File: src/rtl/collision_pkg.sv
// Shared definitions for the collision scanner slice.
//   - DIR_*        : bit positions inside the 4-bit contact/direction vector
//   - HALF_W_DEF   : default width of one coordinate/size half
//   - COIN_TYPE_DEF: default object type code that produces coin events
//   - xy_t         : packed {x, y} (or {w, h}) word at the default width
//   - scan_state_t : scanner FSM states
//   - count_ones   : population count helper for masks up to 64 bits
package collision_pkg;

    localparam int DIR_RIGHT = 0;
    localparam int DIR_LEFT  = 1;
    localparam int DIR_DOWN  = 2;
    localparam int DIR_UP    = 3;

    localparam int unsigned HALF_W_DEF    = 16;
    localparam int unsigned COIN_TYPE_DEF = 102;

    typedef struct packed {
        logic [HALF_W_DEF-1:0] x;
        logic [HALF_W_DEF-1:0] y;
    } xy_t;

    typedef enum logic [1:0] {
        ST_IDLE = 2'd0,
        ST_SCAN = 2'd1,
        ST_DONE = 2'd2
    } scan_state_t;

    function automatic logic [6:0] count_ones(input logic [63:0] v);
        logic [6:0] cnt;
        cnt = '0;
        for (int unsigned i = 0; i < 64; i++) begin
            cnt = cnt + 7'(v[i]);
        end
        return cnt;
    endfunction

endpackage

File: src/rtl/collision_pair_eval.sv
// Combinational overlap and contact-direction test for one self/object pair.
// Ports:
//   self_coord, self_size   : {x, y} and {w, h} of the player
//   other_coord, other_size : {x, y} and {w, h} of the candidate object
//   hit                     : boxes overlap (touching edges and zero-size boxes excluded)
//   dir                     : one-hot contact direction when hit, else 0
module collision_pair_eval
    import collision_pkg::*;
#(
    parameter int unsigned HALF_W = HALF_W_DEF
) (
    input  logic [2*HALF_W-1:0] self_coord,
    input  logic [2*HALF_W-1:0] self_size,
    input  logic [2*HALF_W-1:0] other_coord,
    input  logic [2*HALF_W-1:0] other_size,
    output logic                hit,
    output logic [3:0]          dir
);

    // One extra bit so that position + size never wraps.
    logic [HALF_W:0] sx, sy, sw, sh, ox, oy, ow, oh;
    logic [HALF_W:0] sx_end, sy_end, ox_end, oy_end;
    logic [HALF_W:0] lo_x, hi_x, lo_y, hi_y, ovx, ovy;
    logic            zero_size;

    always_comb begin
        sx = {1'b0, self_coord[2*HALF_W-1:HALF_W]};
        sy = {1'b0, self_coord[HALF_W-1:0]};
        sw = {1'b0, self_size[2*HALF_W-1:HALF_W]};
        sh = {1'b0, self_size[HALF_W-1:0]};
        ox = {1'b0, other_coord[2*HALF_W-1:HALF_W]};
        oy = {1'b0, other_coord[HALF_W-1:0]};
        ow = {1'b0, other_size[2*HALF_W-1:HALF_W]};
        oh = {1'b0, other_size[HALF_W-1:0]};

        sx_end = sx + sw;
        sy_end = sy + sh;
        ox_end = ox + ow;
        oy_end = oy + oh;

        // A zero-width/height box would otherwise pass the strict
        // inequalities when it lies strictly inside the other box.
        zero_size = (sw == '0) || (sh == '0) || (ow == '0) || (oh == '0);

        hit = !zero_size && (sx < ox_end) && (ox < sx_end)
                         && (sy < oy_end) && (oy < sy_end);

        hi_x = (sx_end < ox_end) ? sx_end : ox_end;
        lo_x = (sx > ox) ? sx : ox;
        hi_y = (sy_end < oy_end) ? sy_end : oy_end;
        lo_y = (sy > oy) ? sy : oy;
        ovx  = hi_x - lo_x;
        ovy  = hi_y - lo_y;

        // The shallower penetration axis decides the contact side; ties go horizontal.
        dir = '0;
        if (hit) begin
            if (ovx <= ovy) begin
                if (ox >= sx) dir[DIR_RIGHT] = 1'b1;
                else          dir[DIR_LEFT]  = 1'b1;
            end else begin
                if (oy >= sy) dir[DIR_DOWN]  = 1'b1;
                else          dir[DIR_UP]    = 1'b1;
            end
        end
    end

endmodule

File: src/rtl/collision_scanner.sv
// Time-multiplexed collision aggregator: one shared pair evaluator walks
// N_OBJ objects, one per clock, after each accepted frame start.
// Ports:
//   clk, rst_n          : clock, synchronous active-low reset
//   start               : frame tick, accepted only when idle
//   self_coord/size     : player box, latched on accepted start
//   other_coord/size    : packed object boxes, object i at [i*2*HALF_W +: 2*HALF_W]
//   coll_enable         : per-object enable
//   type_list           : packed object type codes
//   busy                : scan in progress (SCAN and DONE states)
//   done                : one-cycle pulse when results update
//   collision           : OR of contact directions, [0]R [1]L [2]D [3]U
//   hit_mask            : per-object hit result of last scan
//   coin_pulse          : pulse with done when new coin contacts exist
//   coin_count          : number of new coin contacts
//   overrun             : sticky, start seen while busy
module collision_scanner
    import collision_pkg::*;
#(
    parameter  int unsigned N_OBJ     = 20,
    parameter  int unsigned HALF_W    = HALF_W_DEF,
    parameter  int unsigned TYPE_W    = 10,
    parameter  int unsigned COIN_TYPE = COIN_TYPE_DEF,
    localparam int unsigned IDX_W     = $clog2(N_OBJ)
) (
    input  logic                       clk,
    input  logic                       rst_n,
    input  logic                       start,
    input  logic [2*HALF_W-1:0]        self_coord,
    input  logic [2*HALF_W-1:0]        self_size,
    input  logic [N_OBJ*2*HALF_W-1:0]  other_coord,
    input  logic [N_OBJ*2*HALF_W-1:0]  other_size,
    input  logic [N_OBJ-1:0]           coll_enable,
    input  logic [N_OBJ*TYPE_W-1:0]    type_list,
    output logic                       busy,
    output logic                       done,
    output logic [3:0]                 collision,
    output logic [N_OBJ-1:0]           hit_mask,
    output logic                       coin_pulse,
    output logic [IDX_W:0]             coin_count,
    output logic                       overrun
);

    scan_state_t         state, state_next;
    logic [IDX_W-1:0]    idx;
    logic [2*HALF_W-1:0] self_coord_q, self_size_q;
    logic [2*HALF_W-1:0] obj_coord, obj_size;
    logic [TYPE_W-1:0]   obj_type;
    logic                obj_overlap, obj_hit, obj_coin, last_obj;
    logic [3:0]          obj_dir;
    logic [3:0]          coll_acc;
    logic [N_OBJ-1:0]    hit_acc, coin_acc, coin_prev, coin_new;

    always_comb begin
        obj_coord = other_coord[int'(idx)*2*HALF_W +: 2*HALF_W];
        obj_size  = other_size[int'(idx)*2*HALF_W +: 2*HALF_W];
        obj_type  = type_list[int'(idx)*TYPE_W +: TYPE_W];
        obj_hit   = obj_overlap && coll_enable[idx];
        obj_coin  = obj_hit && (obj_type == TYPE_W'(COIN_TYPE));
        last_obj  = (idx == IDX_W'(N_OBJ - 1));
        coin_new  = coin_acc & ~coin_prev;
    end

    collision_pair_eval #(
        .HALF_W (HALF_W)
    ) u_pair_eval (
        .self_coord  (self_coord_q),
        .self_size   (self_size_q),
        .other_coord (obj_coord),
        .other_size  (obj_size),
        .hit         (obj_overlap),
        .dir         (obj_dir)
    );

    always_ff @(posedge clk) begin
        if (!rst_n) state <= ST_IDLE;
        else        state <= state_next;
    end

    always_comb begin
        state_next = state;
        unique case (state)
            ST_IDLE: if (start)    state_next = ST_SCAN;
            ST_SCAN: if (last_obj) state_next = ST_DONE;
            ST_DONE:               state_next = ST_IDLE;
            default:               state_next = ST_IDLE;
        endcase
    end

    always_ff @(posedge clk) begin
        if (!rst_n) begin
            idx          <= '0;
            self_coord_q <= '0;
            self_size_q  <= '0;
            coll_acc     <= '0;
            hit_acc      <= '0;
            coin_acc     <= '0;
            coin_prev    <= '0;
            busy         <= 1'b0;
            done         <= 1'b0;
            collision    <= '0;
            hit_mask     <= '0;
            coin_pulse   <= 1'b0;
            coin_count   <= '0;
            overrun      <= 1'b0;
        end else begin
            busy       <= (state_next != ST_IDLE);
            done       <= 1'b0;
            coin_pulse <= 1'b0;
            if (start && state != ST_IDLE) overrun <= 1'b1;

            unique case (state)
                ST_IDLE: begin
                    if (start) begin
                        self_coord_q <= self_coord;
                        self_size_q  <= self_size;
                        idx          <= '0;
                        coll_acc     <= '0;
                        hit_acc      <= '0;
                        coin_acc     <= '0;
                    end
                end
                ST_SCAN: begin
                    hit_acc[idx]  <= obj_hit;
                    coin_acc[idx] <= obj_coin;
                    coll_acc      <= coll_acc | (obj_hit ? obj_dir : 4'b0000);
                    idx           <= idx + 1'b1;
                end
                ST_DONE: begin
                    collision  <= coll_acc;
                    hit_mask   <= hit_acc;
                    coin_count <= (IDX_W+1)'(count_ones(64'(coin_new)));
                    coin_pulse <= |coin_new;
                    coin_prev  <= coin_acc;
                    done       <= 1'b1;
                end
                default: ;
            endcase
        end
    end

endmodule

File: config.mk
export PLATFORM = asap7
export DESIGN_NAME = collision_scanner
export DESIGN_NICKNAME = d
export VERILOG_FILES = /design/src/rtl/collision_pkg.sv /design/src/rtl/collision_pair_eval.sv /design/src/rtl/collision_scanner.sv
export SDC_FILE = /design/constraint.sdc
export NUM_CORES = 1
export LEC_CHECK = 0
export ABC_AREA = 1
export ABC_CLOCK_PERIOD_IN_PS = 950
export BUFFER_PORTS_ARGS = -buffer_cell BUFx2_ASAP7_75t_R
export CELL_PAD_IN_SITES_DETAIL_PLACEMENT = 1
export CELL_PAD_IN_SITES_GLOBAL_PLACEMENT = 2
export CORE_AREA = 2.5 2.5 51.5 51.7
export CORNER = BC
export DETAILED_ROUTE_END_ITERATION = 10
export DIE_AREA = 0 0 54 54.2
export PLACE_DENSITY = 0.59
export SYNTH_ARGS = -nofsm -noshare
export SYNTH_HDL_FRONTEND = slang
export SYNTH_HIERARCHICAL = 1
export SYNTH_MINIMUM_KEEP_SIZE = 0
export SYNTH_SLANG_ARGS = --single-unit
File: constraint.sdc
# times in ps, capacitances in fF
create_clock -name clk -period 950 [get_ports clk]
set_clock_uncertainty 15 [all_clocks]
set_input_delay 237.5 -clock clk [delete_from_list [all_inputs] [get_ports clk]]
set_output_delay 237.5 -clock clk [all_outputs]
set_load 3 [all_outputs]
# After elaboration in Yosys (flattened, before gate mapping)

Index checks and enable logic that the tools add are counted.

Flip-flop bits (word level): 169
Input port bits: 1567
Output and inout bits: 34
Word-level logic and storage cells: 119

$add $sub $neg: 26
Multipliers: 1
Magnitude comparators: 13
Equal/unequal tests: 5
Shifts and indexed selects: 3
Muxes and demuxes: 29
Bitwise gates (word level): 3
Reduce and logical (&&, ||, !) cells: 24

Operators with widths:

| kind                | number |
|---|---|
| $shiftx 640x11->32  | 2 |
| $shiftx 200x10->10  | 1 |
| $add 6x1->6         | 14 |
| $pmux 20 s2         | 2 |
| $add 16x16->17      | 4 |
| $lt 16x17->1        | 4 |
| $logic_not 16->1    | 4 |
| $bwmux 20           | 2 |
| $lt 17x17->1        | 2 |
| $mux 17             | 2 |
| $sub 17x17->17      | 2 |
| $ge 16x16->1        | 2 |
| $gt 16x16->1        | 2 |
| $mux 16             | 2 |
| $and 20x20->20      | 1 |
| $mux 20             | 1 |
| $not 20->20         | 1 |
| $reduce_or 20->1    | 1 |
| $le 17x17->1        | 1 |
| $mux 4              | 3 |
| $eq 10x7->1 const B | 1 |
| $pmux 5 s2          | 1 |
| $logic_and 1x1->1   | 8 |
| $mul 5x3->8 const B | 1 |
| other kinds (25)    | 40 |

# Logic depth before layout (Yosys ltp)

Gate-level depths: netlist of run 1.

Depth in word-level cells: 21
Gate-level depth with buffers: 46
Mapped depth without buffers: 41

# Modules after synthesis

Netlist of run 1, hierarchy kept.

By module, submodules not included:

| module              | instances | cells an instance | area an instance (sq um) | seq. area each (sq um) |
|---|---|---|---|---|
| collision_scanner   | 1         | 2296              | 281.044                  | 48.989 |
| collision_pair_eval | 1         | 2148              | 220.829                  | 0.000 |

# Worst setup path after synthesis of run 1

OpenSTA, ideal clock, no wires.

Kind: input to register
From: input other_coord[496]
To: register coll_acc[2]
Setup time: 11.6 ps
Arrival: 838.1 ps
Data required time: 923.4 ps
Setup slack: 85.3 ps
Stages: 37
Path buffers: 1
Cell sequence: AO22x1 AO221x1 AOI221x1 NAND2x1 NAND2x1 INVx1 FAx1 INVx1 NAND3x1 AOI21x1 NAND2x2 NAND2x1 XOR2x2 OAI21x1 NAND2x1 NOR2x1 NAND2x1 OAI21x1 BUFx3 OAI21x1 AOI21x1 FAx1 OAI21x1 AOI21x1 AOI21x1 NOR2x1 NAND2x1 NAND2x2 XNOR2x1 XNOR2x1 NOR2x2 NAND2x2 INVx2 AOI21x1 NOR3x1 NAND3x1 AOI21x1

Word-level cells in the longest chain between the ends: 11
Elaborated cells on any way between the ends: 20
Classes of those cells: add/sub (2); order compare (5); shift (1); mux (6); bitwise (1); reduce/logical (5)

Ends and longest elaborated chain:

| element                                             | line                                                 | text |
|---|---|---|
| start: declaration                                  | collision_scanner.sv:31                              | `input logic [N_OBJ*2*HALF_W-1:0] other_coord,` |
| $shiftx 640x11->32 (*)                              | collision_scanner.sv:55                              | `obj_coord = other_coord[int'(idx)*2*HALF_W +: 2*HALF_W];` |
| named net obj_coord[16]                             | collision_scanner.sv:47                              | `logic [2*HALF_W-1:0] obj_coord, obj_size;` |
| $add 16x16->17                                      | collision_pair_eval.sv:38                            | `ox_end = ox + ow;` |
| $lt 17x17->1 or $lt 16x17->1 (tied branches)        | collision_pair_eval.sv:48, collision_pair_eval.sv:45 |  |
| $mux 17 or $logic_and 1x1->1 (tied branches)        | collision_pair_eval.sv:48, collision_pair_eval.sv:45 |  |
| $sub 17x17->17 or $logic_and 1x1->1 (tied branches) | collision_pair_eval.sv:52, collision_pair_eval.sv:45 |  |
| $le 17x17->1 or $logic_and 1x1->1 (tied branches)   | collision_pair_eval.sv:58, collision_pair_eval.sv:46 |  |
| $mux 2 or $logic_and 1x1->1 (tied branches)         | collision_pair_eval.sv:58, collision_pair_eval.sv:46 |  |
| $mux 4 (*)                                          | collision_pair_eval.sv:57                            | `if (hit) begin` |
| named net obj_dir[2]                                | collision_scanner.sv:50                              | `logic [3:0] obj_dir;` |
| $mux 4 (*)                                          | collision_scanner.sv:126                             | `coll_acc <= coll_acc \| (obj_hit ? obj_dir : 4'b0000);` |
| $or 4x4->4 (*)                                      | collision_scanner.sv:126                             |  |
| $pmux 4 s2 (*)                                      | collision_scanner.sv:112                             | `unique case (state)` |
| end signal: assignment                              | collision_scanner.sv:126                             |  |
| end: declaration                                    | collision_scanner.sv:51                              | `logic [3:0] coll_acc;` |

Mark *: on every way through the listed nets, which the timed path passes. The rest lies on a longest branch.
A chain may end at the register's enable or synchronous reset.

# Worst setup path after layout of run 1

From: register idx[0]
To: register coll_acc[0]

Word-level cells in the longest chain between the ends: 13
Elaborated cells on any way between the ends: 38
Classes of those cells: add/sub (4); order compare (10); shift (2); mux (11); bitwise (1); reduce/logical (10)

Ends and longest elaborated chain:

| element                                                                | line                      | text |
|---|---|---|
| start: declaration                                                     | collision_scanner.sv:45   | `logic [IDX_W-1:0] idx;` |
| start signal: assignment                                               | collision_scanner.sv:127  | `idx <= idx + 1'b1;` |
| $shiftx 640x11->32 (*)                                                 | collision_scanner.sv:56   | `obj_size = other_size[int'(idx)*2*HALF_W +: 2*HALF_W];` |
| named net obj_size[17]                                                 | collision_scanner.sv:47   |  |
| parallel branches: the longest is 8 deep, another holds $add 16x16->17 | -                         |  |
| $mux 4 (*)                                                             | collision_pair_eval.sv:57 |  |
| named net obj_dir[0]                                                   | collision_scanner.sv:50   |  |
| $mux 4 (*)                                                             | collision_scanner.sv:126  |  |
| $or 4x4->4 (*)                                                         | collision_scanner.sv:126  |  |
| $pmux 4 s2 (*)                                                         | collision_scanner.sv:112  |  |

Mark *: on every way through the listed nets, which the timed path passes. The select of a mux whose other input is x is not followed.

==> impl_metrics.toml, run 1 <==
[power]
p_int_mw = 1.574
switchingPower_mw = 1.709
pwr-share-clk = 0.127
power.density_nw_per_um2 = 5214
p_leak_nw = 391.2
power_mw = 3.283
pwr-share-seq = 0.086
max-vdd-ir-drop_v = 0.002934
pwr-share-comb = 0.787
swShare = 0.5205

[critical_path]
critical-path-max-stage-delay_ps = 66
cp_max_fo = 45
arrival_ps = 951
critPathSlowestCell = "DFFHQNx1"
crit_path_start_kind = "flip-flop"
crit_path_end_kind = "flip-flop"
cp.required_ps = 989
worstSetupPathType = "reg2reg"

[timing]
finalSetupViolCount = 0
post-route-period-util = 0.9601
finalSetupTns_ps = 0
finalHoldViolations = 0
fin_ws_ps = 37.91
post-route-min-period_ps = 912.1
max_clock_freq_ghz = 1.096
slew_headroom = 0.1534
worst-slew-pin-transition_ps = 270.9
rsz0062_at_grt = "false"
drv_slew = 0
holdWs_ps = 20.25

[global_routing]
overflow = 0
grt_pass1_wl_um = 43610
grt.total_usage = 0.1354
m3_usage = 0.2225
grt_pass1_vias = 47770
gr-usage-m4 = 0.1069
busiest_layer = "M2"
grt_max_degree = 71
gr-usage-m2 = 0.2616

[worst_hold_path]
hp-class = "reg2reg"

[placement]
port_buffers = 1599
place_ws_ps = -6.598
place.gp.congestion = 0.6500
dp_cells = 6315
place_hpwl_um = 31260
placed_cell_area_sq_um = 619.3

[final_layout]
utilization = 0.2634
nNetsFinal = 7470
multi_input_area_sq_um = 401.5
antennaDiodeCount = 0
finalInstanceArea_sq_um = 629.7
drive_above_1_share = 0.4387
syn2layout_area_growth_pct = 25.46
num-fill-cells = 13530
regArea_sq_um = 49.00
layout.cells.non_filler = 6348

[cts]
htreeDepth = 4
cts-buffers-inserted = 17
tritoncts = "built"
cts_root_buf = "BUFx16f"
cts_sinks = 168
clockBufferDepth = 2
clk_latency_ps = 78
clk_pin_slew_ps = 12
cts_hold_buffers = 0

[logic_synthesis]
synth.area.top_cells = "AO22x1, DFFHQNx1, NAND2x1"
syn_nets = 6031
synth.most_common_cell = "INVx1"
synth_top_area_cell = "AO22x1"
yosysWarningCount = 33
synth.avg_cell_area_sq_um = 0.1129
ys_types = 50
syn_inst = 4444
synth_flop_cell = "DFFHQNx1"
async_reset_ff_frac = 0
ys_top_cells_by_count = "INVx1, NAND2x1, NOR2x1, AO22x1, AOI21x1"
synthesis.area_sq_um = 501.9
ys_seq_elements = 168
synth_top_cell_area_share = 0.1059
seq_area_frac_synth = 0.09761

[drt]
vias = 52370
remaining_drc_errors = 0
drtPass1Iterations = 4
drt_iter0_markers = 1196
routed_wl_um = 34600
via_per_inst = 8.250
ant_nets = 0
routedWlPerCell_um = 5.451

[die]
chipWidth_um = 54
rows = 181
chipHeight_um = 54.20
initial_core_util = 0.2099
core_sq_um = 2391
io_pins = 1601
fp.dieArea_sq_um = 2927

[status]
outcome = "finished, final reports clean"

[job]
max-cap-violations = 0
[metal layers]
metal | wire, um | share of wire | vias up
M1 | - | - | 18530
M2 | 12000 | 0.35 | 28700
M3 | 13270 | 0.38 | 3884
M4 | 5501 | 0.16 | 1201
M5 | 3715 | 0.11 | 40
M6 | 74 | 0.0021 | 12
M7 | 40 | 0.0012 | -
[critical path, delay by kind of cell, from the launching register on]
family / cells / cell delay, ps
DFF: 1 / 66
adders and majority gates: 1 / 53
and+or+nand+nor: 13 / 247
AOI/OAI and AO/OA: 15 / 284
xor gates and xnor gates: 2 / 58
buffers and inverters: 4 / 99
[state kept, by name (all words and copies together) (netlist names), 2 cells and up]
register      count
coin_acc         20
coin_count        5
coin_prev        20
coll_acc          4
collision         4
hit_acc          20
hit_mask         20
idx               5
self_coord_q     32
self_size_q      32
state             2
[repair_timing]
| action | CTS | global route |
|---|---|---|
| setup buffers | 0 | 2 |
| endpoints found under the setup margin | 0 | 4 |
| gates resized for setup | 0 | 3 |
[kinds of logic (layout without fill, tap and decap cells)]
| family | count (synthesis) | count (layout) | share of synthesized area |
|---|---|---|---|
| other cells | 1 | 1 | 0.00008715 |
| xor+xnor | 231 | 231 | 0.07420 |
| flops | 168 | 168 | 0.09761 |
| compound gates | 1817 | 1817 | 0.4544 |
| simple gates | 1291 | 1291 | 0.2554 |
| fa+ha+maj | 48 | 48 | 0.01546 |
| buf+inv | 888 | 2339 | 0.1028 |
[final timing paths]
kind	depth (start not counted)	slack, ps	to	from
setup / recovery	35	38	coll_acc[0]	idx[0]
hold / removal	1	20	coin_prev[15]	coin_prev[15]
setup reg to reg	35	38	coll_acc[0]	idx[0]
hold reg to reg	1	20	coin_prev[15]	coin_prev[15]
[layout by cell type (no fill, tap or decap), types with 24 or more instances in the layout]
cell | synthesis | routed
NOR3x1 | 30 | 30
BUFx2 | 246 | 1601
NAND2x2 | 43 | 43
INVx2 | 25 | 26
AOI22x1 | 89 | 89
AOI221x1 | 66 | 66
NAND3x1 | 89 | 89
DFFHQNx1 | 168 | 167
AND3x1 | 29 | 24
XNOR2x2 | 59 | 59
AOI21x1 | 309 | 309
AO22x1 | 405 | 405
OAI21x1 | 258 | 258
AND2x2 | 105 | 105
BUFx3 | 41 | 107
AO21x1 | 85 | 85
AO221x1 | 264 | 264
XOR2x2 | 159 | 159
NAND2x1 | 483 | 483
NOR2x2 | 50 | 50
BUFx6f | 16 | 28
OA21x2 | 295 | 295
NOR2x1 | 413 | 413
MAJx2 | 28 | 28
INVx1 | 545 | 543
[cell type report]
type | instances | share of cell area
Timing Repair Buffer | 1735 | 0.2069
Inverter | 573 | 0.04071
Sequential cell | 168 | 0.07782
Clock inverter | 8 | 0.002454
Clock buffer | 23 | 0.01348
Tie cell | 1 | 0.00006947
Tap cell | 453 | 0.02098
Multi-Input combinational cell | 3387 | 0.6376
[power groups by stage]
| stage | Clock (mW) | Sequential (mW) | Combinational (mW) |
|---|---|---|---|
| detailed placement | 0 | 0.290 | 2.58 |
| floorplan | 0 | 0.290 | 2.14 |
| global route | 0.432 | 0.282 | 2.69 |
| global placement | 0 | 0.290 | 2.57 |
| finish | 0.418 | 0.282 | 2.58 |
| CTS | 0.421 | 0.282 | 2.59 |
No activity file was read; power rests on OpenSTA's default activity.
==> run 2: changes to the inputs <==
Settings changed: CELL_PAD_IN_SITES_DETAIL_PLACEMENT 1 to default, CELL_PAD_IN_SITES_GLOBAL_PLACEMENT 2 to default, CORE_AREA 2.5 2.5 51.5 51.7 to 2.5 2.5 52.1 52.3, DIE_AREA 0 0 54 54.2 to 0 0 54.6 54.8, PLACE_DENSITY 0.59 to 0.38.
==> impl_metrics.toml, run 2 (synthesis results as in run 1) <==
[status]
outcome = "finished, final reports clean"

[drt]
drt_iter0_markers = 1300
vias = 51480
ant_nets = 0
wl_m2_um = 11470
remaining_drc_errors = 0
wl_m3_um = 13240
routedWlPerCell_um = 5.260
via_per_inst = 8.096
wl_m4_um = 5114
routed_wl_um = 33440
drtPass1Iterations = 5

[global_routing]
overflow = 0
grt_max_degree = 64
grt_pass1_vias = 46310
grt_pass1_wl_um = 42110
grt.total_usage = 0.1280

[final_layout]
antennaDiodeCount = 0
multi_input_area_sq_um = 401.7
layout_commonest_cell = "BUFx2"
num-fill-cells = 11680
nNetsFinal = 7475
syn2layout_area_growth_pct = 25.94
drive_above_1_share = 0.4397
utilization = 0.2583
reg_top3 = "self_coord_q (32), self_size_q (32)"
layout_common_cells = "BUFx2, INVx1, NAND2x1"
finalInstanceArea_sq_um = 632.0
regArea_sq_um = 49.00

[timing]
worst-slew-pin-transition_ps = 241.6
fin_ws_ps = 41.29
post-route-min-period_ps = 908.7
finalSetupViolCount = 0
post-route-period-util = 0.9565
rsz0062_at_grt = "false"
finalHoldViolations = 0
holdWs_ps = 20.09
slew_headroom = 0.2450
max_clock_freq_ghz = 1.100
drv_slew = 0

[critical_path]
r2r-end = "coll_acc[2]"
cp_max_fo = 55
crit_path_start_kind = "flip-flop"
critPathSlowestCell = "DFFHQNx2"
path_common_cell = "NAND2x1"
path_buf_inv = 6
regToRegSetupSlack_ps = 41
cp.required_ps = 972
critical-path-max-stage-delay_ps = 58
crit_path_end_kind = "flip-flop"
arrival_ps = 931
worstSetupPathType = "reg2reg"
r2r_cells = 38
r2r-start = "idx[1]"
crit_family = "simple AND/OR/NAND/NOR gates"

[power]
power_mw = 3.300
max-vdd-ir-drop_v = 0.002775
power.density_nw_per_um2 = 5222
p_leak_nw = 393.6

[job]
max-cap-violations = 0

[cts]
cts_root_buf = "BUFx16f"
clockBufferDepth = 2
cts-buffers-inserted = 17
clk_latency_ps = 64
clk_pin_slew_ps = 13
htreeDepth = 4
cts_sinks = 168
tritoncts = "built"

[placement]
place.gp.congestion = 0.6513
placed_cell_area_sq_um = 619.6
place_hpwl_um = 30000
port_buffers = 1599
place_ws_ps = -3.253

[die]
fp.dieArea_sq_um = 2992
chipHeight_um = 54.80
io_pins = 1601
initial_core_util = 0.2051
chipWidth_um = 54.60
core_sq_um = 2447
rows = 183

[worst_hold_path]
whs_endpoint = "coin_prev[1]"
hold-path-cell-count = 1
hp-class = "reg2reg"
hp-start = "coin_prev[1]"
==> run 2: cell types whose count changed in the layout (fill, tap and decap cells not counted), sizes merged <==
cell	delta
CKINVDC	+3
BUF	+1
INV	+1
==> run 2: per-stage QoR <==
step | setup TNS, ps | std cells
finish | 0 | 6358
global route | 0 | 6358
CTS | 0 | 6348
detailed placement | -6.391 | 6317
global placement | -2.030 | 6317
floorplan | 0 | 4444
==> run 2: worst max-delay path by stage <==
stage,cells after the start,slack (ps),to,start
after global routing,41,5,coll_acc[2],idx[1]
after floorplan,37,85,coll_acc[2],other_coord[496]
after CTS,38,28,coll_acc[0],idx[1]
after detailed placement,36,-3,coll_acc[2],other_size[503]
final,38,41,coll_acc[2],idx[1]
after global placement,35,-2,coll_acc[2],other_size[503]
==> run 2: what timing repair did <==
action | 4_1_cts | 5_1_grt
endpoints found under the setup margin | 0 | 4
hold buffers | 0 | 0
setup buffers | 0 | 10
gates resized for setup | 0 | 12
==> run 2: final cells by class <==
type / count / area share
Tie cell: 1 / 0.00006920
Inverter: 573 / 0.04055
Tap cell: 458 / 0.02113
Clock inverter: 12 / 0.004406
Timing Repair Buffer: 1740 / 0.2079
Clock buffer: 19 / 0.01296
Multi-Input combinational cell: 3387 / 0.6355
Sequential cell: 168 / 0.07753
==> run 2: per-layer routing <==
metal | GRT usage | share of wire | up-vias
M1 | - | - | 18540
M3 | 0.2162 | 0.40 | 3867
M2 | 0.2451 | 0.34 | 27830
M7 | 0 | 0 | -
M5 | 0.07848 | 0.11 | 28
M4 | 0.09732 | 0.15 | 1202
M6 | 0.003076 | 0.0029 | 10
==> run 2: where the power goes <==
part           internal, mW  leakage, nW  total (mW)  switching [mW]
clock network         0.278         9.93       0.429           0.151
logic                  1.02          356        2.59            1.57
registers             0.279         27.5       0.282         0.00342
total                  1.58          394        3.30            1.72
==> run 3: changes to the inputs <==
Settings changed: ABC_CLOCK_PERIOD_IN_PS 950 to default.
Clock period 950 ps to 900 ps, I/O delays scaled along.
==> impl_metrics.toml, run 3 (synthesis results as in run 1) <==
[die]
fp.dieArea_sq_um = 2992
initial_core_util = 0.2051
rows = 183
chipWidth_um = 54.60
chipHeight_um = 54.80
io_pins = 1601
core_sq_um = 2447

[placement]
place.gp.congestion = 0.6505
placed_cell_area_sq_um = 632.0
dp_cells = 6454
place_ws_ps = -2.665
place_hpwl_um = 30080
port_buffers = 1599

[status]
outcome = "finished, final reports clean"

[timing]
post-route-min-period_ps = 870.6
slew_headroom = 0.1560
post-route-period-util = 0.9674
rsz0062_at_grt = "false"
finalSetupTns_ps = 0
max_clock_freq_ghz = 1.149
fin_ws_ps = 29.37
worst-slew-pin-transition_ps = 270.1
drv_slew = 0
holdWs_ps = 19.94
finalHoldViolations = 0
finalSetupViolCount = 0

[final_layout]
drive_above_1_share = 0.4518
utilization = 0.2633
num-fill-cells = 11860
layout_common_cells = "BUFx2, INVx1, NAND2x1"
syn2layout_area_growth_pct = 28.37
finalInstanceArea_sq_um = 644.2
layout.cells.non_filler = 6490
antennaDiodeCount = 0
layout_commonest_cell = "BUFx2"
reg_top3 = "self_coord_q (32), self_size_q (32)"
nNetsFinal = 7606

[critical_path]
critPathSlowestCell = "DFFHQNx2"
path_common_cell = "AOI21x1"
crit_family = "compound AO/OA/AOI/OAI gates"
cp_max_fo = 77
critical-path-max-stage-delay_ps = 62
worstSetupPathType = "reg2reg"
path_buf_inv = 6
crit_path_end_kind = "flip-flop"
crit_path_start_kind = "flip-flop"
cp.required_ps = 922
arrival_ps = 892

[cts]
htreeDepth = 4
cts_sinks = 168
cts-buffers-inserted = 17
clockBufferDepth = 2
clk_latency_ps = 66
cts_root_buf = "BUFx16f"
clk_pin_slew_ps = 14
tritoncts = "built"

[drt]
wl_m4_um = 5156
vias = 51960
ant_nets = 0
drt_iter0_markers = 1269
via_per_inst = 8.006
wl_m3_um = 12950
wl_m2_um = 11480
routedWlPerCell_um = 5.162
drtPass1Iterations = 5
remaining_drc_errors = 0
routed_wl_um = 33500

[global_routing]
grt_pass1_wl_um = 42140
overflow = 0
grt_max_degree = 82
grt_pass1_vias = 46560
grt.total_usage = 0.1280

[power]
power.density_nw_per_um2 = 5767
max-vdd-ir-drop_v = 0.002824
power_mw = 3.715
p_leak_nw = 403.5

[job]
max-cap-violations = 0

[worst_hold_path]
hp-class = "reg2reg"
==> run 3: cell count changes in the layout (fill, tap and decap cells not counted), sizes merged <==
cell | before | now
INV | 579 | 576
BUF | 1759 | 1891
CKINVDC | 6 | 9
==> run 3: final timing paths <==
kind	startpoint	to	slack, ps	cells past startpoint
setup reg to reg	idx[0]	coll_acc[1]	29	37
setup / recovery	idx[0]	coll_acc[1]	29	37
hold reg to reg	coin_prev[18]	coin_prev[18]	20	1
hold / removal	coin_prev[18]	coin_prev[18]	20	1
==> run 3: layout make-up <==
class | instances | area (sq um) | area share
multi-input cells | 3387 | 401.5 | 0.6233
repair buffers | 1871 | 142.9 | 0.2219
flip-flops and latches | 168 | 49.02 | 0.07609
inverters | 573 | 25.63 | 0.03979
well taps | 458 | 13.36 | 0.02073
clock buffers | 20 | 8.311 | 0.01290
clock inverters | 12 | 3.426 | 0.005318
tie cells | 1 | 0.04374 | 0.00006789
==> run 3: worst register-to-register path, delay by kind of cell, from the launching register on <==
kind | cells | stage delay [ps]
compound gates | 17 | 337
xor+xnor | 3 | 110
buf+inv | 6 | 112
flops | 1 | 62
simple gates | 11 | 209
==> run 3: timing repair <==
item	4_1_cts	5_1_grt
setup endpoints to repair	0	2
setup buffers	0	4
hold buffers	0	0
resized for setup	0	3
==> run 3: layer usage <==
metal | share of wire | GRT usage | up-vias
M7 | 0.000060 | 0 | -
M6 | 0.0050 | 0.005394 | 18
M5 | 0.11 | 0.08370 | 54
M4 | 0.15 | 0.09788 | 1278
M3 | 0.39 | 0.2117 | 3933
M2 | 0.34 | 0.2443 | 27880
M1 | - | - | 18800
==> run 3: where the power goes <==
part           switching, mW  internal (mW)
logic                   1.70           1.25
registers            0.00356          0.294
clock network          0.162          0.298
